**src/rtl/pipe_pkg.sv**
```systemverilog
// Shared constants and helpers for the pipeline stage registers.
// Imported by pipe_slot and pipe_stage_skid.
package pipe_pkg;

   localparam logic [1:0] ST_EMPTY = 2'd0;
   localparam logic [1:0] ST_ONE   = 2'd1;
   localparam logic [1:0] ST_FULL  = 2'd2;

   localparam int OCC_W = 2;

   // Adds b to a, clamping at 2^w-1 (w <= 32).
   function automatic logic [31:0] sat_add(
      input logic [31:0] a,
      input logic [1:0]  b,
      input int unsigned w
   );
      logic [32:0] s;
      logic [32:0] m;
      m = (33'd1 << w) - 33'd1;
      s = {1'b0, a} + {31'd0, b};
      return (s > m) ? m[31:0] : s[31:0];
   endfunction

endpackage

```
**src/rtl/pipe_slot.sv**
```systemverilog
// One pipeline entry: valid + control + data, with load, clear and
// flush pass-through of the low data lane.
module pipe_slot
   import pipe_pkg::*;
#(
   parameter int CTRL_W = 16,
   parameter int DATA_W = 48,
   parameter int PASS_W = 8
) (
   input  logic              clk,
   input  logic              rst,
   input  logic              load,
   input  logic              clear,
   input  logic              pass,
   input  logic [CTRL_W-1:0] ld_ctrl,
   input  logic [DATA_W-1:0] ld_data,
   input  logic [DATA_W-1:0] pass_data,
   output logic              valid,
   output logic [CTRL_W-1:0] ctrl,
   output logic [DATA_W-1:0] data
);

   localparam logic [DATA_W-1:0] PASS_MASK =
      ~({DATA_W{1'b1}} << PASS_W);

   // Cleared entries keep their data bits; only valid and ctrl drop.
   always_ff @(posedge clk or negedge rst) begin
      if (!rst) begin
         valid <= 1'b0;
         ctrl  <= '0;
         data  <= '0;
      end else if (pass) begin
         valid <= 1'b0;
         ctrl  <= '0;
         data  <= (data & ~PASS_MASK) | (pass_data & PASS_MASK);
      end else if (clear) begin
         valid <= 1'b0;
         ctrl  <= '0;
      end else if (load) begin
         valid <= 1'b1;
         ctrl  <= ld_ctrl;
         data  <= ld_data;
      end
   end

endmodule

```
**src/rtl/pipe_stage_skid.sv**
```systemverilog
// Pipeline stage register with valid/ready handshake, optional skid
// entry, flush with low-lane pass-through and a dropped-entry counter.
module pipe_stage_skid
   import pipe_pkg::*;
#(
   parameter int CTRL_W       = 16,
   parameter int DATA_W       = 48,
   parameter int FLUSH_PASS_W = 8,
   parameter int SKID         = 1,
   parameter int CNT_W        = 8
) (
   input  logic              clk,
   input  logic              rst,
   input  logic              flush,
   input  logic              in_valid,
   output logic              in_ready,
   input  logic [CTRL_W-1:0] in_ctrl,
   input  logic [DATA_W-1:0] in_data,
   output logic              out_valid,
   input  logic              out_ready,
   output logic [CTRL_W-1:0] out_ctrl,
   output logic [DATA_W-1:0] out_data,
   output logic [OCC_W-1:0]  occupancy,
   output logic [CNT_W-1:0]  drop_cnt
);

   logic              in_fire;
   logic              out_fire;
   logic              main_load;
   logic              main_clr;
   logic [CTRL_W-1:0] ld_ctrl;
   logic [DATA_W-1:0] ld_data;
   logic [1:0]        held;
   logic [CNT_W-1:0]  drop_q;

   assign in_fire  = in_valid & in_ready;
   assign out_fire = out_valid & out_ready;

   pipe_slot #(
      .CTRL_W (CTRL_W),
      .DATA_W (DATA_W),
      .PASS_W (FLUSH_PASS_W)
   ) u_main (
      .clk       (clk),
      .rst       (rst),
      .load      (main_load),
      .clear     (main_clr),
      .pass      (flush),
      .ld_ctrl   (ld_ctrl),
      .ld_data   (ld_data),
      .pass_data (in_data),
      .valid     (out_valid),
      .ctrl      (out_ctrl),
      .data      (out_data)
   );

   generate
      if (SKID != 0) begin : g_skid
         logic [1:0]        state;
         logic [1:0]        state_nxt;
         logic              rdy_q;
         logic              skid_load;
         logic              skid_clr;
         logic              from_skid;
         logic              skid_valid;
         logic [CTRL_W-1:0] skid_ctrl;
         logic [DATA_W-1:0] skid_data;

         pipe_slot #(
            .CTRL_W (CTRL_W),
            .DATA_W (DATA_W),
            .PASS_W (FLUSH_PASS_W)
         ) u_skid (
            .clk       (clk),
            .rst       (rst),
            .load      (skid_load),
            .clear     (skid_clr | flush),
            .pass      (1'b0),
            .ld_ctrl   (in_ctrl),
            .ld_data   (in_data),
            .pass_data ('0),
            .valid     (skid_valid),
            .ctrl      (skid_ctrl),
            .data      (skid_data)
         );

         // in_ready is registered so out_ready never reaches it.
         always_ff @(posedge clk or negedge rst) begin
            if (!rst) begin
               state <= ST_EMPTY;
               rdy_q <= 1'b1;
            end else begin
               state <= state_nxt;
               rdy_q <= (state_nxt != ST_FULL);
            end
         end

         always_comb begin
            state_nxt = state;
            if (flush) begin
               state_nxt = ST_EMPTY;
            end else begin
               unique case (state)
                  ST_EMPTY:
                     if (in_fire) state_nxt = ST_ONE;
                  ST_ONE:
                     if (in_fire & ~out_fire)
                        state_nxt = ST_FULL;
                     else if (out_fire & ~in_fire)
                        state_nxt = ST_EMPTY;
                  ST_FULL:
                     if (out_fire) state_nxt = ST_ONE;
                  default:
                     state_nxt = ST_EMPTY;
               endcase
            end
         end

         always_comb begin
            main_load = 1'b0;
            main_clr  = 1'b0;
            skid_load = 1'b0;
            skid_clr  = 1'b0;
            from_skid = 1'b0;
            unique case (state)
               ST_EMPTY: begin
                  main_load = in_fire;
               end
               ST_ONE: begin
                  main_load = in_fire & out_fire;
                  skid_load = in_fire & ~out_fire;
                  main_clr  = out_fire & ~in_fire;
               end
               ST_FULL: begin
                  main_load = out_fire;
                  from_skid = out_fire;
                  skid_clr  = out_fire;
               end
               default: ;
            endcase
         end

         assign ld_ctrl   = from_skid ? skid_ctrl : in_ctrl;
         assign ld_data   = from_skid ? skid_data : in_data;
         assign in_ready  = rdy_q;
         assign occupancy = state;
         assign held      = 2'(out_valid & ~out_fire)
                          + 2'(skid_valid);
      end else begin : g_single
         assign in_ready  = out_ready | ~out_valid;
         assign main_load = in_fire;
         assign main_clr  = out_fire & ~in_fire;
         assign ld_ctrl   = in_ctrl;
         assign ld_data   = in_data;
         assign occupancy = {1'b0, out_valid};
         assign held      = {1'b0, out_valid & ~out_fire};
      end
   endgenerate

   // Only entries already held and not delivered count as dropped.
   always_ff @(posedge clk or negedge rst) begin
      if (!rst)
         drop_q <= '0;
      else if (flush)
         drop_q <= CNT_W'(sat_add(32'(drop_q), held, CNT_W));
   end

   assign drop_cnt = drop_q;

endmodule

```
**config.mk**
```make
export PLATFORM = asap7
export DESIGN_NAME = pipe_stage_skid
export DESIGN_NICKNAME = d
export VERILOG_FILES = /design/src/rtl/pipe_pkg.sv /design/src/rtl/pipe_slot.sv /design/src/rtl/pipe_stage_skid.sv
export SDC_FILE = /design/constraint.sdc
export NUM_CORES = 1
export LEC_CHECK = 0
export BUFFER_PORTS_ARGS = -buffer_cell BUFx2_ASAP7_75t_R
export CAP_MARGIN = 0
export CORE_AREA = 2.5 2.5 14.2 20.2
export CORNER = TC
export CTS_BUF_LIST = BUFx4_ASAP7_75t_R BUFx8_ASAP7_75t_R
export CTS_CLUSTER_DIAMETER = 40
export DETAILED_ROUTE_END_ITERATION = 6
export DIE_AREA = 0 0 16.7 22.7
export PLACE_DENSITY = 0.79
export SYNTH_ARGS = -nofsm -noshare
export SYNTH_HDL_FRONTEND = slang
export SYNTH_SLANG_ARGS = --single-unit
```
**constraint.sdc**
```tcl
# times in ps, capacitances in fF
create_clock -name clk -period 594 [get_ports clk]
set_input_delay 118.8 -clock clk [delete_from_list [all_inputs] [get_ports clk]]
set_output_delay 118.8 -clock clk [all_outputs]
set_load 10 [all_outputs]
```
**asap7_excerpts/config.mk**
```make
# From asap7/config.mk (excerpt)
# The design's config.mk overrides what is set with ?=.
export DONT_USE_CELLS          = *x1p*_ASAP7* *xp*_ASAP7*
export DONT_USE_CELLS          += SDF* ICG*
export IO_PLACER_H             ?= M4
export IO_PLACER_V             ?= M5
export MIN_ROUTING_LAYER       ?= M2
export MIN_CLK_ROUTING_LAYER   ?= M4
export MAX_ROUTING_LAYER       ?= M7
```
**asap7_excerpts/tech.lef**
```lef
# From asap7/lef/asap7_tech_1x_201209.lef (excerpt)
LAYER M2
  TYPE ROUTING ;
  DIRECTION HORIZONTAL ;
  WIDTH 0.018 ;
  PITCH 0.045 0.036 ;
END M2
LAYER M3
  TYPE ROUTING ;
  DIRECTION VERTICAL ;
  PITCH 0.036 ;
  WIDTH 0.018 ;
END M3
LAYER M4
  TYPE ROUTING ;
  DIRECTION HORIZONTAL ;
  PITCH 0.048 ;
  WIDTH 0.024 ;
END M4
LAYER M5
  TYPE ROUTING ;
  DIRECTION VERTICAL ;
  PITCH 0.048 ;
  WIDTH 0.024 ;
END M5
LAYER M6
  TYPE ROUTING ;
  DIRECTION HORIZONTAL ;
  PITCH 0.064 ;
  WIDTH 0.032 ;
END M6
LAYER M7
  TYPE ROUTING ;
  DIRECTION VERTICAL ;
  PITCH 0.064 ;
  WIDTH 0.032 ;
  TYPE ROUTING ;
  DIRECTION VERTICAL ;
END M7
# From asap7/lef/asap7sc7p5t_28_R_1x_220121a.lef (excerpt)
SITE asap7sc7p5t
  CLASS CORE ;
  SIZE 0.054 BY 0.270 ;
END asap7sc7p5t
```
**asap7_excerpts/setRC.tcl**
```tcl
# From asap7/setRC.tcl (excerpt)
# Resistance in kohm and capacitance in fF, per um of wire. Final timing uses extracted values instead.
set_layer_rc -layer M2 -resistance 4.62311E-02 -capacitance 1.84542E-01
set_layer_rc -layer M3 -resistance 3.63251E-02 -capacitance 1.53955E-01
set_layer_rc -layer M4 -resistance 2.03083E-02 -capacitance 1.89434E-01
set_layer_rc -layer M5 -resistance 1.93005E-02 -capacitance 1.71593E-01
set_layer_rc -layer M6 -resistance 1.18619E-02 -capacitance 1.76146E-01
set_layer_rc -layer M7 -resistance 1.25311E-02 -capacitance 1.47030E-01
set_wire_rc -signal -resistance 3.23151E-02 -capacitance 1.73323E-01
set_wire_rc -clock -resistance 5.13971E-02 -capacitance 1.44549E-01
```
**asap7_excerpts/cells.lib**
```liberty
/* Parts of the Liberty data used for synthesis and timing (excerpt, values as in the source).
   Cells: for some kinds of gate, the type with the most instances after synthesis (run 1). Some
   cells of the worst setup path after synthesis (run 1) are included. Delay tables are given for
   some arcs of that path. Where several tables fit an arc's edges, the slowest sets its delay;
   tables that set no delay on this path are left out. Further tables are examples, with their first
   few index points only. Units and nominal conditions, the same in each file, are given once. Other
   cells, attributes and tables are omitted. */
/* asap7/lib/NLDM/asap7sc7p5t_INVBUF_RVT_TT_nldm_220122.lib.gz */
library (asap7sc7p5t_INVBUF_RVT_TT_nldm_211120) {
  delay_model : table_lookup;
  capacitive_load_unit (1,ff);
  leakage_power_unit : "1pW";
  time_unit : "1ps";
  voltage_unit : "1V";
  nom_temperature : 25;
  nom_voltage : 0.7;
  operating_conditions (PVT_0P7V_25C) {
    process : 1;
    temperature : 25;
    voltage : 0.7;
  }
  cell (INVx1_ASAP7_75t_R) {
    area : 0.04374;
    leakage_power () {
      value : 51.1588;
    }
    pin (Y) {
      direction : output;
      function : "!A";
      max_capacitance : 46.08;
    }
    pin (A) {
      direction : input;
      capacitance : 0.619928;
    }
  }
}
/* asap7/lib/NLDM/asap7sc7p5t_OA_RVT_TT_nldm_211120.lib.gz */
library (asap7sc7p5t_OA_RVT_TT_nldm_211120) {
  lu_table_template (delay_template_7x7_x1) {
    variable_1 : input_net_transition;
    variable_2 : total_output_net_capacitance;
  }
  power_lut_template (power_template_7x7_x1) {
    variable_1 : input_transition_time;
    variable_2 : total_output_net_capacitance;
  }
  cell (OA21x2_ASAP7_75t_R) {
    area : 0.10206;
    pin (Y) {
      direction : output;
      function : "(A1 * B) + (A2 * B)";
      max_capacitance : 92.16;
      timing () {
        related_pin : "B";
        timing_sense : positive_unate;
        timing_type : combinational;
        when : "(A1 * !A2)";
        cell_fall (delay_template_7x7_x1) {
          index_1 ("5, 10, 20, 40, 80, 160, 320");
          index_2 ("1.44, 2.88, 5.76, 11.52, 23.04, 46.08, 92.16");
          values ( \
            "16.9089, 19.8966, 25.0504, 34.6623, 53.4749, 90.9577, 165.795", \
            "18.7101, 21.695, 26.8477, 36.534, 55.3382, 92.8392, 167.642", \
            "22.3075, 25.2924, 30.4652, 40.0904, 58.9273, 96.4172, 171.268", \
            "28.3945, 31.4929, 36.7573, 46.3906, 65.257, 102.726, 177.593", \
            "36.7889, 40.1235, 45.6043, 55.4034, 74.2957, 111.751, 186.578", \
            "48.1863, 51.918, 57.7729, 67.7989, 86.6876, 124.128, 198.964", \
            "63.6884, 67.9923, 74.4557, 84.8882, 103.901, 141.344, 216.153" \
          );
        }
      }
    }
    pin (A1) {
      direction : input;
      capacitance : 0.554684;
    }
    pin (A2) {
      direction : input;
      capacitance : 0.584891;
    }
    pin (B) {
      direction : input;
      capacitance : 0.572654;
    }
  }
  cell (OAI21x1_ASAP7_75t_R) {
    area : 0.11664;
    leakage_power () {
      value : 140.085;
    }
    pin (Y) {
      direction : output;
      function : "(!A1 * !A2) + (!B)";
      max_capacitance : 46.08;
      internal_power () {
        related_pin : "B";
        when : "(!A1 * A2)";
        rise_power (power_template_7x7_x1) {
          index_1 ("5, 10");
          index_2 ("0.72, 1.44");
          values ( \
            "0.340016, 0.343668", \
            "0.330112, 0.336726" \
          );
        }
      }
    }
    pin (A1) {
      direction : input;
      capacitance : 1.1124;
    }
    pin (A2) {
      direction : input;
      capacitance : 0.952497;
    }
    pin (B) {
      direction : input;
      capacitance : 1.25069;
    }
  }
}
/* asap7/lib/NLDM/asap7sc7p5t_SEQ_RVT_TT_nldm_220123.lib */
library (asap7sc7p5t_SEQ_RVT_TT_nldm_220123) {
  lu_table_template (delay_template_7x7) {
    variable_1 : input_net_transition;
    variable_2 : total_output_net_capacitance;
  }
  power_lut_template (passive_power_template_7x1) {
    variable_1 : input_transition_time;
  }
  cell (DFFASRHQNx1_ASAP7_75t_R) {
    area : 0.37908;
    leakage_power () {
      value : 288.555;
    }
    pin (QN) {
      direction : output;
      function : "IQN";
      max_capacitance : 46.08;
      timing () {
        related_pin : "CLK";
        timing_sense : non_unate;
        timing_type : rising_edge;
        cell_fall (delay_template_7x7) {
          index_1 ("5, 10, 20, 40, 80, 160, 320");
          index_2 ("0.72, 1.44, 2.88, 5.76, 11.52, 23.04, 46.08");
          values ( \
            "52.3163, 58.133, 67.2161, 80.6453, 102.26, 141.037, 216.121", \
            "54.0278, 59.8579, 68.9454, 82.3745, 103.994, 142.767, 217.848", \
            "57.3852, 63.2169, 72.3062, 85.7377, 107.359, 146.133, 221.215", \
            "63.0432, 68.8819, 77.9739, 91.4094, 113.046, 151.79, 226.828", \
            "71.2421, 77.1001, 86.1947, 99.6339, 121.274, 160.028, 235.072", \
            "82.509, 88.3227, 97.4044, 110.844, 132.466, 171.227, 246.26", \
            "97.6352, 103.419, 112.47, 125.896, 147.549, 186.348, 261.403" \
          );
        }
      }
    }
    pin (CLK) {
      direction : input;
      capacitance : 0.462899;
      internal_power () {
        when : "(!D * !RESETN * !SETN * !QN)";
        rise_power (passive_power_template_7x1) {
          index_1 ("5, 10");
          values ( \
            "0.267014, 0.264108" \
          );
        }
      }
    }
    pin (D) {
      direction : input;
      capacitance : 0.561679;
    }
    pin (RESETN) {
      direction : input;
      capacitance : 0.73979;
    }
    pin (SETN) {
      direction : input;
      capacitance : 1.07945;
    }
    ff (IQN,IQNN) {
      clear : "!SETN";
      clocked_on : "CLK";
      next_state : "!D";
      preset : "!RESETN";
    }
  }
}
/* asap7/lib/NLDM/asap7sc7p5t_SIMPLE_RVT_TT_nldm_211120.lib.gz */
library (asap7sc7p5t_SIMPLE_RVT_TT_nldm_211120) {
  lu_table_template (delay_template_7x7_x1) {
    variable_1 : input_net_transition;
    variable_2 : total_output_net_capacitance;
  }
  cell (NAND2x1_ASAP7_75t_R) {
    area : 0.08748;
    pin (Y) {
      direction : output;
      function : "(!A) + (!B)";
      max_capacitance : 46.08;
      timing () {
        related_pin : "A";
        timing_sense : negative_unate;
        timing_type : combinational;
        cell_fall (delay_template_7x7_x1) {
          index_1 ("5, 10, 20, 40, 80, 160, 320");
          index_2 ("0.72, 1.44, 2.88, 5.76, 11.52, 23.04, 46.08");
          values ( \
            "7.47976, 9.5856, 13.7298, 21.9732, 38.4309, 71.3278, 137.124", \
            "8.81233, 10.9406, 15.108, 23.3538, 39.8414, 72.7334, 138.525", \
            "10.6367, 13.1409, 17.5877, 25.8649, 42.3261, 75.2554, 141.041", \
            "13.2224, 16.3091, 21.5071, 30.6774, 47.2905, 80.2345, 145.816", \
            "16.2852, 20.5129, 27.1652, 38.1793, 56.6533, 89.7456, 155.222", \
            "19.0939, 25.0875, 34.4201, 48.9438, 71.4605, 108.493, 174.931", \
            "19.7212, 28.5903, 42.0332, 62.3251, 92.2146, 137.981, 212.166" \
          );
        }
      }
    }
    pin (A) {
      direction : input;
      capacitance : 0.990183;
    }
    pin (B) {
      direction : input;
      capacitance : 0.990331;
    }
  }
}
```
Yosys cells after proc, flatten, opt, wreduce, memory -nomap -nowiden
Index checks and enable logic that the tools add are counted.
{"block": "totals", "register_bits": 141, "out_inout_bits": 76, "in_bits": 69, "word_cells": 60}
{"block": "classes", "n_bitwise": 12, "n_lt_le_gt_ge": 1, "n_reduce_logical": 6, "n_mux": 26, "n_addsub": 2, "eq_ne": 4}
{"operator": "$mux 48", "count": 4}
{"operator": "$mux 16", "count": 6}
{"operator": "$or 48x8->48", "count": 1}
{"operator": "$mux 2", "count": 5}
{"operator": "$add 8x2->9", "count": 1}
{"operator": "$gt 9x8->1 const B", "count": 1}
{"operator": "$mux 1", "count": 8}
{"operator": "$mux 8", "count": 1}
{"operator": "$pmux 2 s3", "count": 1}
{"operator": "$and 1x1->1", "count": 5}
{"operator": "$ne 2x2->1 const B", "count": 2}
{"operator": "$reduce_and 2->1", "count": 2}
{"operator": "$reduce_bool 2->1", "count": 2}
{"operator": "$not 1->1", "count": 3}
{"operator": "$pmux 1 s3", "count": 1}
{"operator": "$reduce_bool 3->1", "count": 1}
{"operator": "$add 2x1->2", "count": 1}
{"operator": "$and 1x2->2", "count": 1}
{"operator": "$eq 2x1->1 const B", "count": 1}
{"operator": "$eq 2x2->1 const B", "count": 1}
{"operator": "$logic_not 2->1", "count": 1}
{"operator": "$not 1->2", "count": 1}
{"operator": "$or 1x1->1", "count": 1}

Depth between registers and ports, before layout
Gate-level depths: netlist (run 1).
{"block": "logic_depth", "ltp_word": 8, "ltp_mapped": 8, "mapped_depth_nobuf": 6}

Cells and area by module
Synthesis (run 1) repeated with hierarchy kept, for this count alone.
{"block": "unflattened", "cells_unflattened": 826, "hier_area_um2": 116.946}
{"mod": "pipe_slot", "area_each_um2": 45.431, "seq_area_each_um2": 24.640, "cells_per_inst": 298, "instances": 2}
{"mod": "pipe_stage_skid", "area_each_um2": 26.084, "seq_area_each_um2": 4.170, "cells_per_inst": 230, "instances": 1}

Least setup slack after synthesis (run 1)
OpenSTA, ideal clock, no wires.
{"block": "synth_path", "path_type": "register -> register", "start": "register u_main.valid", "end": "register drop_q[6], in the netlist drop_cnt[6]", "stages_incl_launch_ff": 9, "synth_period_minus_slack_ps": 314.6, "setup_ps": 8.8, "t_required_ps": 585.2, "setup_slack_ps": 279.4, "arrival_time_ps": 305.8, "path_buffers": 2, "path_cell_list": "DFFASRHQNx1 > BUFx3 > BUFx2 > OR2x2 > FAx1 > NAND2x1 > OR2x2 > OR5x1 > OA21x2"}
{"block": "synth_between", "elab_chain_len": 7}
{"item": "start: declaration", "line_no": "pipe_slot.sv:18", "rtl": "output logic valid,"}
{"item": "start signal: assignment", "line_no": "pipe_slot.sv:29", "rtl": "valid <= 1'b0;"}
{"item": "start signal: assignment", "line_no": "pipe_slot.sv:33", "rtl": "valid <= 1'b0;"}
{"item": "start signal: assignment", "line_no": "pipe_slot.sv:37", "rtl": "valid <= 1'b0;"}
{"item": "$and 1x1->1", "line_no": "pipe_stage_skid.sv:37", "rtl": "assign out_fire = out_valid & out_ready;"}
{"item": "$not 1->2", "line_no": "pipe_stage_skid.sv:147", "rtl": "assign held = 2'(out_valid & ~out_fire)"}
{"item": "$and 1x2->2 (*)", "line_no": "pipe_stage_skid.sv:147"}
{"item": "$add 2x1->2 (*)", "line_no": "pipe_stage_skid.sv:148", "rtl": "+ 2'(skid_valid);"}
{"item": "$add 8x2->9 (*)", "line_no": "pipe_pkg.sv:20", "rtl": "s = {1'b0, a} + {31'd0, b};"}
{"item": "$gt 9x8->1", "line_no": "pipe_pkg.sv:21", "rtl": "return (s > m) ? m[31:0] : s[31:0];"}
{"item": "$mux 8 (*)", "line_no": "pipe_pkg.sv:21"}
{"item": "end signal: assignment", "line_no": "pipe_stage_skid.sv:165", "rtl": "drop_q <= CNT_W'(sat_add(32'(drop_q), held, CNT_W));"}
{"item": "end: declaration", "line_no": "pipe_stage_skid.sv:34", "rtl": "logic [CNT_W-1:0] drop_q;"}
Mark *: on every way between the ends. The rest lies on a longest branch, timed or not.
A chain may end at the register's enable or synchronous reset.

Worst setup path in the final report (run 1)
{"block": "layout_path", "start": "register g_skid.state[1], in the netlist occupancy[1]", "end": "output occupancy[1]"}
{"item": "start: declaration", "line_no": "pipe_stage_skid.sv:59", "rtl": "logic [1:0] state;"}
{"item": "start signal: assignment", "line_no": "pipe_stage_skid.sv:93", "rtl": "state <= state_nxt;"}
{"item": "end: declaration", "line_no": "pipe_stage_skid.sv:23", "rtl": "output logic [OCC_W-1:0] occupancy,"}
No word-level cell between the ends.

Cells and area after synthesis (run 1), for the excerpt's cell types
{"cell_type": "DFFASRHQNx1", "count": 141, "total_area_um2": 53.450}
{"cell_type": "INVx1", "count": 140, "total_area_um2": 6.124}
{"cell_type": "OAI21x1", "count": 57, "total_area_um2": 6.648}
{"cell_type": "OA21x2", "count": 18, "total_area_um2": 1.837}
{"cell_type": "NAND2x1", "count": 13, "total_area_um2": 1.137}
{"cell_type": "other types (30)", "count": 338, "total_area_um2": 41.349}
{"cell_type": "total", "count": 707, "total_area_um2": 110.546}

Worst setup path after synthesis (run 1), arc by arc
OpenSTA, ideal clock, no wires.
{"block": "synth_launch", "path_type": "register -> register", "launch_clk_at_ps": 0.0}
{"cell_type": "DFFASRHQNx1", "pins": "CLK to QN", "edges": "rise to fall", "input_transition_ps": 0.0, "output_load_fF": 2.38, "cell_delay_ps": 62.3, "t_out_ps": 62.3}
{"cell_type": "BUFx3", "pins": "A to Y", "edges": "fall to fall", "input_transition_ps": 34.5, "output_load_fF": 5.54, "cell_delay_ps": 32.4, "t_out_ps": 94.7}
{"cell_type": "BUFx2", "pins": "A to Y", "edges": "fall to fall", "input_transition_ps": 17.6, "output_load_fF": 6.32, "cell_delay_ps": 32.1, "t_out_ps": 126.8}
{"cell_type": "OR2x2", "pins": "A to Y", "edges": "fall to fall", "input_transition_ps": 25.5, "output_load_fF": 1.49, "cell_delay_ps": 28.7, "t_out_ps": 155.5}
{"cell_type": "FAx1", "pins": "CI to CON", "edges": "fall to rise", "input_transition_ps": 11.6, "output_load_fF": 1.61, "cell_delay_ps": 27.7, "t_out_ps": 183.2}
{"cell_type": "NAND2x1", "pins": "A to Y", "edges": "rise to fall", "input_transition_ps": 50.7, "output_load_fF": 3.05, "cell_delay_ps": 23.6, "t_out_ps": 206.8}
{"cell_type": "OR2x2", "pins": "A to Y", "edges": "fall to fall", "input_transition_ps": 27.3, "output_load_fF": 3.23, "cell_delay_ps": 33.1, "t_out_ps": 239.9}
{"cell_type": "OR5x1", "pins": "E to Y", "edges": "fall to fall", "input_transition_ps": 17.4, "output_load_fF": 0.57, "cell_delay_ps": 46.9, "t_out_ps": 286.8}
{"cell_type": "OA21x2", "pins": "B to Y", "edges": "fall to fall", "input_transition_ps": 15.8, "output_load_fF": 0.56, "cell_delay_ps": 19.0, "t_out_ps": 305.8}
{"block": "synth_capture", "arrival_time_ps": 305.8, "t_required_ps": 585.2, "setup_slack_ps": 279.4}

==> flow_summary.json, run 1 <==
{
  "status": "complete, no violations",
  "setup_ws_ps": 164,
  "grt-ovfl-total": 0,
  "regToRegSetupSlack_ps": 185,
  "boundaryPins": 145,
  "ys_types": 35,
  "post_cts_resized": 0,
  "die_area_um2": 379,
  "clk_latency_ps": 82,
  "hpwl_mm": 1.85,
  "gp_congestion": 0.531,
  "pre_cts_ws_ps": 164,
  "cp-endpoint": "occupancy[1]",
  "yosysWarningCount": 1,
  "cts.path.max_buffers": 2,
  "critPathLaunchType": "flop",
  "syn_area_um2": 111,
  "p_per_area_nw_per_um2": 8350,
  "cts_root_buf": "BUFx4",
  "max_stage_delay_ps": 89,
  "yosysSeqAreaShare_pct": 48.4,
  "hold_viol_final": 0,
  "track_usage_pct": 8.58,
  "synth_most_common_cell": "DFFASRHQNx1",
  "crit-reg2reg-capture": "u_main.data[2]",
  "fin_area_um2": 129,
  "multiInputGateArea_um2": 43.2,
  "synth.avg_cell_area_um2": 0.156,
  "fillers": 1088,
  "rows": 64,
  "firstDrtPassIters": 4,
  "numCtsBuffers": 17,
  "grt_pass1_vias": 7587,
  "max_slew_margin_pct": 24.7,
  "synthFlopType": "DFFASRHQNx1",
  "drcViolationCount": 0,
  "core_area_um2": 201,
  "diodes": 0,
  "die_width_um": 16.7,
  "routed_wl_mm": 2.74,
  "postCtsSetupBuffers": 0,
  "final_layout_size_suffix_gt1_share_pct": 32.1,
  "p_leak_nw": 79.2,
  "dieHeight_um": 22.7,
  "grt_pass1_wl_mm": 4.19,
  "cts_hold_buf": 0,
  "synth_top_cells_by_area": "DFFASRHQNx1 48%, OA33x2 7.4%, OAI21x1 6.0%, INVx1 5.5%, OAI22x1 5.4%",
  "slowest_stage": "DFFASRHQNx1",
  "regArea_um2": 53.5,
  "fin_nets": 1014,
  "fin_crit_ps": 430,
  "rsz0062_at_grt": "no",
  "clock.fmax_mhz": 2320,
  "vdd_drop_max_mv": 2.25,
  "period_share_pct": 72.5,
  "required_ps": 475,
  "ys_top_cells_by_count": "141 x DFFASRHQNx1, 140 x INVx1, 57 x OAI21x1",
  "worst_slew_pin_slew_ps": 241,
  "htreeDepth": 4,
  "setup_viol": 0,
  "crit_start": "occupancy[1]",
  "cts.sinks": 141,
  "drt_iter0_drc": 354,
  "maxCapViolCount": 0,
  "cp.arrival_ps": 312,
  "worstPathCellList": "INVx4 -> BUFx2",
  "reg2reg_depth": 5,
  "avgViaCountPerCell": 7.80,
  "slew_viol_final": 0,
  "cp-end-kind": "output port",
  "synth_top_area_share_pct": 48.4,
  "drt-wirelength-per-cell_um": 2.53,
  "dr_total_vias": 8460,
  "cts_tree": "built",
  "start_util_pct": 55.1,
  "skew_ps": 6.39,
  "tns_ps": 0,
  "postRouteAntennaNets": 0,
  "hp-start": "g_skid.u_skid.data[24]",
  "synthToLayoutAreaGrowth_pct": 16.9,
  "worst-setup-path-type": "reg -> out",
  "io_buffers": 144,
  "synthCells": 707,
  "hold_class": "reg -> reg",
  "clk_pin_slew_ps": 17,
  "yosysTopAreaCell": "DFFASRHQNx1",
  "path_max_fanout": 53,
  "placed_area_um2": 125,
  "grt_max_degree": 92,
  "timing.rr.start": "u_main.valid",
  "ys_ff_latch": 141,
  "async_flop_share_pct": 100
}
kinds of logic (layout without fill, tap and decap cells):
family          count (synthesis)  in the layout  synth area share [%]
compound gates                238            238                  29.4
xor+xnor                        1              1                 0.145
fa+ha+maj                       1              1                 0.185
buf+inv                       226            335                  12.6
flops                         141            141                  48.4
other cells                     1            141                0.0396
simple gates                   99             99                  9.36
flip-flops by register name, summed over array words and instances, names as in the netlist:
register             cells
g_skid.u_skid.ctrl      16
u_main.ctrl             16
g_skid.u_skid.data      48
occupancy                2
u_main.valid             1
u_main.data             48
drop_cnt                 8
g_skid.u_skid.valid      1
in_ready                 1
routing by layer:
| layer | vias to the layer above | GRT usage [%] | routed length, um |
|---|---|---|---|
| M7 | - | 0 | 0 |
| M6 | 0 | 0 | 0 |
| M5 | 4 | 3.56 | 164 |
| M4 | 104 | 3.47 | 384 |
| M3 | 811 | 17.8 | 1410 |
| M2 | 4573 | 17.0 | 779 |
| M1 | 2968 | - | - |
final cells by class:
type,count,area share (%)
inverter,146,5.03
multi-input combinational,339,33.4
tie,141,4.77
timing repair buffer,158,9.24
tap,128,2.89
clock buffer,20,2.65
sequential,141,41.4
clock inverter,11,0.632
worst min path at each step:
stage	depth (start not counted)	slack, ps	end
after global placement	1	55	g_skid.u_skid.data[42]
after floorplan	1	54	g_skid.u_skid.data[10]
after global routing	1	57	g_skid.u_skid.data[21]
final	1	55	g_skid.u_skid.data[24]
after detailed placement	1	56	g_skid.u_skid.data[26]
after CTS	1	56	g_skid.u_skid.data[36]
critical path, delay by kind of cell, from the launching register on:
family	cells	cell delay, ps
buf+inv	2	115
flops	1	89
layout by cell type, fill, tap and decap left out, types with 2 or more instances in the layout:
master       count
BUFx2          142
DFFASRHQNx1    141
TIEHIx1        141
INVx1          140
OAI21x1         57
OA33x2          56
OR5x1           49
OAI22x1         41
BUFx8           19
OA21x2          18
AO221x1         16
AOI221x1        16
OA211x2         16
NAND2x1         13
OR3x1           13
BUFx3           12
INVx2            8
OA222x2          8
AO21x1           6
AND2x2           6
INVx3            5
NOR2x1           4
INVx4            3
AND4x1           3
AND3x1           3
BUFx6f           3
OR2x2            2
OR4x1            2
BUFx4            2
stage by stage:
step / instances / total power, mW / util [%] / hold slack (ps)
detailed placement: 1053 / 0.860 / 62.3 / 55.9
global placement: 1053 / 0.855 / 62.3 / 55.3
global route: 1084 / 1.11 / 64.4 / 57.1
floorplan: 847 / 0.783 / - / 54.0
CTS: 1084 / 1.08 / 64.4 / 55.6
finish: 1084 / 1.08 / 64.4 / 55.3
report_power, final:
group	leakage [nW]	switching [mW]	internal, mW	total (mW)
clock network	5.53	0.109	0.117	0.226
logic	50.0	0.273	0.133	0.406
registers	23.7	0.0755	0.371	0.447
total	79.2	0.457	0.621	1.08
Note: power is estimated with default switching activity, not from simulation.
==> run 2: changes to the inputs <==
--- a/config.mk
+++ b/config.mk
@@ -7,12 +7,12 @@
 export LEC_CHECK = 0
 export BUFFER_PORTS_ARGS = -buffer_cell BUFx2_ASAP7_75t_R
 export CAP_MARGIN = 0
-export CORE_AREA = 2.5 2.5 14.2 20.2
+export CORE_AREA = 2.5 2.5 14.4 20.5
 export CORNER = TC
 export CTS_BUF_LIST = BUFx4_ASAP7_75t_R BUFx8_ASAP7_75t_R
 export CTS_CLUSTER_DIAMETER = 40
 export DETAILED_ROUTE_END_ITERATION = 6
-export DIE_AREA = 0 0 16.7 22.7
+export DIE_AREA = 0 0 16.9 23
 export PLACE_DENSITY = 0.79
 export SYNTH_ARGS = -nofsm -noshare
 export SYNTH_HDL_FRONTEND = slang
==> constraint.sdc (replaced) <==
# times in ps, capacitances in fF
create_clock -name clk -period 370 [get_ports clk]
set_input_delay 74 -clock clk [delete_from_list [all_inputs] [get_ports clk]]
set_output_delay 74 -clock clk [all_outputs]
set_load 10 [all_outputs]
==> run 2 against run 1 <==
Sequential share of layout area decreased by 0.39 points; worst setup slack worse by 160 ps; die area grew 2.5%; critical path type is now reg -> reg; largest cell class unchanged.
==> flow_summary.json, run 2 (synthesized netlist as in run 1, its figures left out) <==
{
  "worst_slew_pin_slew_ps": 145,
  "vdd_drop_max_mv": 3.32,
  "firstDrtPassIters": 6,
  "track_usage_pct": 8.51,
  "dr_total_vias": 8452,
  "maxCapViolCount": 0,
  "postCtsSetupBuffers": 0,
  "multiInputGateArea_um2": 43.2,
  "start_util_pct": 53.3,
  "cts_root_buf": "BUFx4",
  "drt-wirelength-per-cell_um": 2.56,
  "rsz0062_at_grt": "no",
  "reg_top3": "g_skid.u_skid.data x48, u_main.data x48",
  "fillers": 1122,
  "max_slew_margin_pct": 54.7,
  "fin_nets": 1024,
  "die_area_um2": 389,
  "boundaryPins": 145,
  "cp-end-kind": "flop",
  "cts_hold_buf": 0,
  "cts_tree": "built",
  "utilization_pct": 62.9,
  "grt_max_degree": 68,
  "routed_wl_mm": 2.80,
  "fin_crit_ps": 366,
  "clock.fmax_mhz": 2730,
  "htreeDepth": 4,
  "p_leak_nw": 81.3,
  "die_width_um": 16.9,
  "grt_pass1_wl_mm": 4.22,
  "grt_pass1_vias": 7615,
  "worst-setup-path-type": "reg -> reg",
  "cts.sinks": 141,
  "p_per_area_nw_per_um2": 13300,
  "clk_pin_slew_ps": 16,
  "period_share_pct": 99.0,
  "timing.rr.start": "occupancy[1]",
  "cts.path.max_buffers": 2,
  "drcViolationCount": 0,
  "gp_congestion": 0.545,
  "crit-reg2reg-capture": "u_main.data[27]",
  "setup_viol": 0,
  "reg2reg_depth": 5,
  "core_area_um2": 208,
  "postRouteAntennaNets": 0,
  "synthToLayoutAreaGrowth_pct": 18.0,
  "grt-ovfl-total": 0,
  "skew_ps": 4.52,
  "rows": 65,
  "status": "complete, no violations",
  "regToRegSetupSlack_ps": 4,
  "hold_viol_final": 0,
  "tns_ps": 0,
  "regArea_um2": 53.5,
  "critPathLaunchType": "flop",
  "hpwl_mm": 1.90,
  "hold_class": "in -> async",
  "numCtsBuffers": 17,
  "required_ps": 423,
  "slew_viol_final": 0,
  "io_buffers": 144,
  "pre_cts_ws_ps": 56.7,
  "final_layout_size_suffix_gt1_share_pct": 32.7,
  "diodes": 0,
  "layout_commonest_cell": "BUFx2",
  "cp.arrival_ps": 419,
  "dieHeight_um": 23,
  "setup_ws_ps": 3.69,
  "drt_iter0_drc": 363,
  "final_cell_mix": "142 x BUFx2, 141 x DFFASRHQNx1, 141 x TIEHIx1",
  "clk_latency_ps": 80,
  "path_max_fanout": 56,
  "avgViaCountPerCell": 7.72
}
[run 2: changes by cell type in the layout (fill, tap and decap cells not counted)]
cell / delta
BUFx3: +3
INVx5: -1
INVx3: -3
BUFx6f: +6
INVx6: +1
BUFx4: +4
BUFx8: -1
[run 2: layout make-up]
class / instances / area share, %
Timing Repair Buffer: 167 / 10.0
Tap cell: 130 / 2.91
Multi-Input combinational cell: 339 / 33.1
Tie cell: 141 / 4.73
Clock buffer: 23 / 2.81
Clock inverter: 7 / 0.380
Sequential cell: 141 / 41.0
Inverter: 146 / 5.01
Timing Repair inverter: 1 / 0.0671
[run 2: report_power, final]
group | total, mW | internal [mW] | leakage, nW | switching [mW]
Clock | 0.359 | 0.193 | 5.41 | 0.166
Combinational | 0.660 | 0.218 | 52.1 | 0.442
Sequential | 0.715 | 0.596 | 23.7 | 0.119
Total | 1.73 | 1.01 | 81.3 | 0.727
[run 2: worst max-delay path by stage]
| stage | start | end | slack, ps | cells past startpoint |
|---|---|---|---|---|
| global placement | flush | g_skid.u_skid.data[1] | 59 | 6 |
| floorplan | u_main.valid | drop_cnt[6] | 55 | 8 |
| finish | occupancy[1] | u_main.data[27] | 4 | 5 |
| detailed placement | flush | g_skid.u_skid.data[3] | 57 | 6 |
| CTS | occupancy[1] | occupancy[1] | 2 | 2 |
| global route | occupancy[1] | occupancy[1] | 1 | 2 |
[run 2: critical path: stages (launching register included)]
cell and delay (ps):
DFFASRHQNx1 105, INVx6 38, OR3x1 44, BUFx6f 32, OA33x2 66, OAI22x1 16
[run 2: repair_timing]
| action | 4_1_cts | 5_1_grt |
|---|---|---|
| hold endpoints to repair | 0 | 0 |
| gates cloned | 0 | 1 |
| setup endpoints to repair | 1 | 24 |
| gates resized for setup | 0 | 2 |
[run 2: layer usage]
metal	global-route usage [%]	vias up	routed length, um
M7	0	-	0
M6	0	0	0
M5	4.06	0	189
M4	3.94	116	436
M3	16.7	844	1390
M2	17.1	4505	788
M1	-	2987	-
[run 2: through the flow]
| stage | cells | hold slack [ps] | area [um^2] | total power, mW |
|---|---|---|---|---|
| floorplan | 847 | 47.3 | 117 | 1.26 |
| global placement | 1065 | 55.4 | 126 | 1.38 |
| detailed placement | 1065 | 56.1 | 126 | 1.39 |
| CTS | 1094 | 6.70 | 130 | 1.74 |
| global route | 1095 | 2.08 | 130 | 1.79 |
| finish | 1095 | 4.93 | 130 | 1.73 |
==> run 3: changes to the inputs <==
--- a/config.mk
+++ b/config.mk
@@ -13,6 +13,7 @@
 export CTS_CLUSTER_DIAMETER = 40
 export DETAILED_ROUTE_END_ITERATION = 6
 export DIE_AREA = 0 0 16.9 23
+export HOLD_SLACK_MARGIN = 5.0
 export PLACE_DENSITY = 0.79
 export SYNTH_ARGS = -nofsm -noshare
 export SYNTH_HDL_FRONTEND = slang
==> run 3 against run 2 <==
Non-clock buffer count up 1; die area unchanged; utilization about the same; combinational power about the same; sequential cell count unchanged; clock power about the same; design area about the same; sequential power about the same; largest power group unchanged.
==> flow_summary.json, run 3 (synthesized netlist as in run 1, its figures left out) <==
{
  "p_comb_share_pct": 38.1,
  "fillers": 1123,
  "cp.arrival_ps": 414,
  "boundaryPins": 145,
  "power_frac_clock_pct": 20.7,
  "routed_wl_mm": 2.80,
  "core_area_um2": 208,
  "postCtsSetupBuffers": 0,
  "clk_latency_ps": 80,
  "layout_commonest_cell": "BUFx2",
  "rsz0062_at_grt": "no",
  "worstPathCellList": "INVx6 -> OR3x1 -> BUFx6f -> OA33x2 -> OAI22x1",
  "gp_congestion": 0.545,
  "clock.fmax_mhz": 2770,
  "drt-wirelength-per-cell_um": 2.56,
  "hold_class": "in -> async",
  "grt_pass1_vias": 7615,
  "worst_slew_pin_slew_ps": 155,
  "max_slew_margin_pct": 51.5,
  "placed_area_um2": 126,
  "required_ps": 423,
  "fin_crit_ps": 361,
  "htreeDepth": 4,
  "rows": 65,
  "avgViaCountPerCell": 7.79,
  "utilization_pct": 62.9,
  "cts_root_buf": "BUFx4",
  "fin_nets": 1025,
  "period_share_pct": 97.6,
  "grt-ovfl-total": 0,
  "reg_top3": "g_skid.u_skid.data x48, u_main.data x48",
  "drt_iter0_drc": 393,
  "die_area_um2": 389,
  "critPathLaunchType": "flop",
  "fin_cells": 1096,
  "clk_pin_slew_ps": 16,
  "start_util_pct": 53.3,
  "p_switching_mw": 0.727,
  "postRouteAntennaNets": 0,
  "crit_buf_inv": 2,
  "status": "complete, no violations",
  "maxCapViolCount": 0,
  "reg2reg_depth": 5,
  "numCtsBuffers": 17,
  "crit_family": "flip-flops",
  "hpwl_mm": 1.90,
  "p_sw_share_pct": 41.9,
  "crit-reg2reg-capture": "u_main.data[27]",
  "p_per_area_nw_per_um2": 13300,
  "diodes": 0,
  "placed_cells": 1065,
  "setup_viol": 0,
  "drcViolationCount": 0,
  "vdd_drop_max_mv": 3.31,
  "cts.sinks": 141,
  "slowest_stage": "DFFASRHQNx1",
  "die_width_um": 16.9,
  "worst-setup-path-type": "reg -> reg",
  "final_cell_mix": "143 x BUFx2, 141 x DFFASRHQNx1, 141 x TIEHIx1",
  "dieHeight_um": 23,
  "slew_viol_final": 0,
  "cell_internal_pwr_mw": 1.01,
  "firstDrtPassIters": 5,
  "synthToLayoutAreaGrowth_pct": 18.1,
  "p_seq_share_pct": 41.2,
  "io_buffers": 144,
  "cp-end-kind": "flop",
  "skew_ps": 4.51,
  "grt_pass1_wl_mm": 4.22,
  "dr_total_vias": 8538,
  "hold_viol_final": 0,
  "path_max_fanout": 56,
  "track_usage_pct": 8.51,
  "p_leak_nw": 81.3,
  "final_layout_size_suffix_gt1_share_pct": 32.8,
  "grt_max_degree": 68,
  "regToRegSetupSlack_ps": 9,
  "cts.path.max_buffers": 2,
  "cts_tree": "built",
  "tns_ps": 0,
  "fin_area_um2": 131,
  "timing.rr.start": "occupancy[1]",
  "max_stage_delay_ps": 105
}
-- run 3: cell count changes in the layout (fill, tap and decap cells not counted), sizes merged --
cell,change
BUF,+1
-- run 3: per-stage QoR --
step | power, mW | hold WS, ps | setup slack, ps
floorplan | 1.26 | 47.3 | 55.4
global placement | 1.38 | 55.4 | 59.1
detailed placement | 1.39 | 56.1 | 56.7
CTS | 1.74 | 6.70 | 2.23
global route | 1.79 | 15.1 | 0.961
finish | 1.73 | 20.4 | 9.04
-- run 3: power by group through the flow --
stage	clock [mW]	combinational [mW]	sequential, mW
after CTS	0.360	0.665	0.713
after floorplan	0	0.553	0.704
after global placement	0	0.659	0.720
after detailed placement	0	0.665	0.722
final	0.359	0.660	0.715
after global routing	0.375	0.688	0.724
-- run 3: timing repair --
action | 4_1_cts | 5_1_grt
gates cloned | 0 | 1
endpoints found under the setup margin | 1 | 24
gates resized for setup | 0 | 2
endpoints found under the hold margin | 0 | 4
hold buffers | 0 | 1
-- run 3: layout make-up --
| type | instances | area (um^2) | share of cell area (%) |
|---|---|---|---|
| Sequential cell | 141 | 53.5 | 40.9 |
| Inverter | 146 | 6.53 | 5.00 |
| Tie cell | 141 | 6.17 | 4.72 |
| Clock buffer | 23 | 3.66 | 2.80 |
| Clock inverter | 7 | 0.496 | 0.380 |
| Timing Repair Buffer | 168 | 13.2 | 10.1 |
| Timing Repair inverter | 1 | 0.0875 | 0.0670 |
| Tap cell | 130 | 3.79 | 2.90 |
| Multi-Input combinational cell | 339 | 43.2 | 33.1 |
-- run 3: worst max path at each step --
stage	from	endpoint	slack, ps	depth (start not counted)
2_1_floorplan	u_main.valid	drop_cnt[6]	55	8
3_3_place_gp	flush	g_skid.u_skid.data[1]	59	6
3_5_place_dp	flush	g_skid.u_skid.data[3]	57	6
4_1_cts	occupancy[1]	occupancy[1]	2	2
5_1_grt	occupancy[1]	occupancy[1]	1	2
6_report	occupancy[1]	u_main.data[27]	9	5
-- run 3: per-layer routing --
layer	vias to the layer above	global-route usage [%]	wire length, um
M1	2989	-	-
M2	4569	17.1	796
M3	857	16.7	1390
M4	121	3.94	434
M5	2	4.06	186
M6	0	0	0
M7	-	0	0
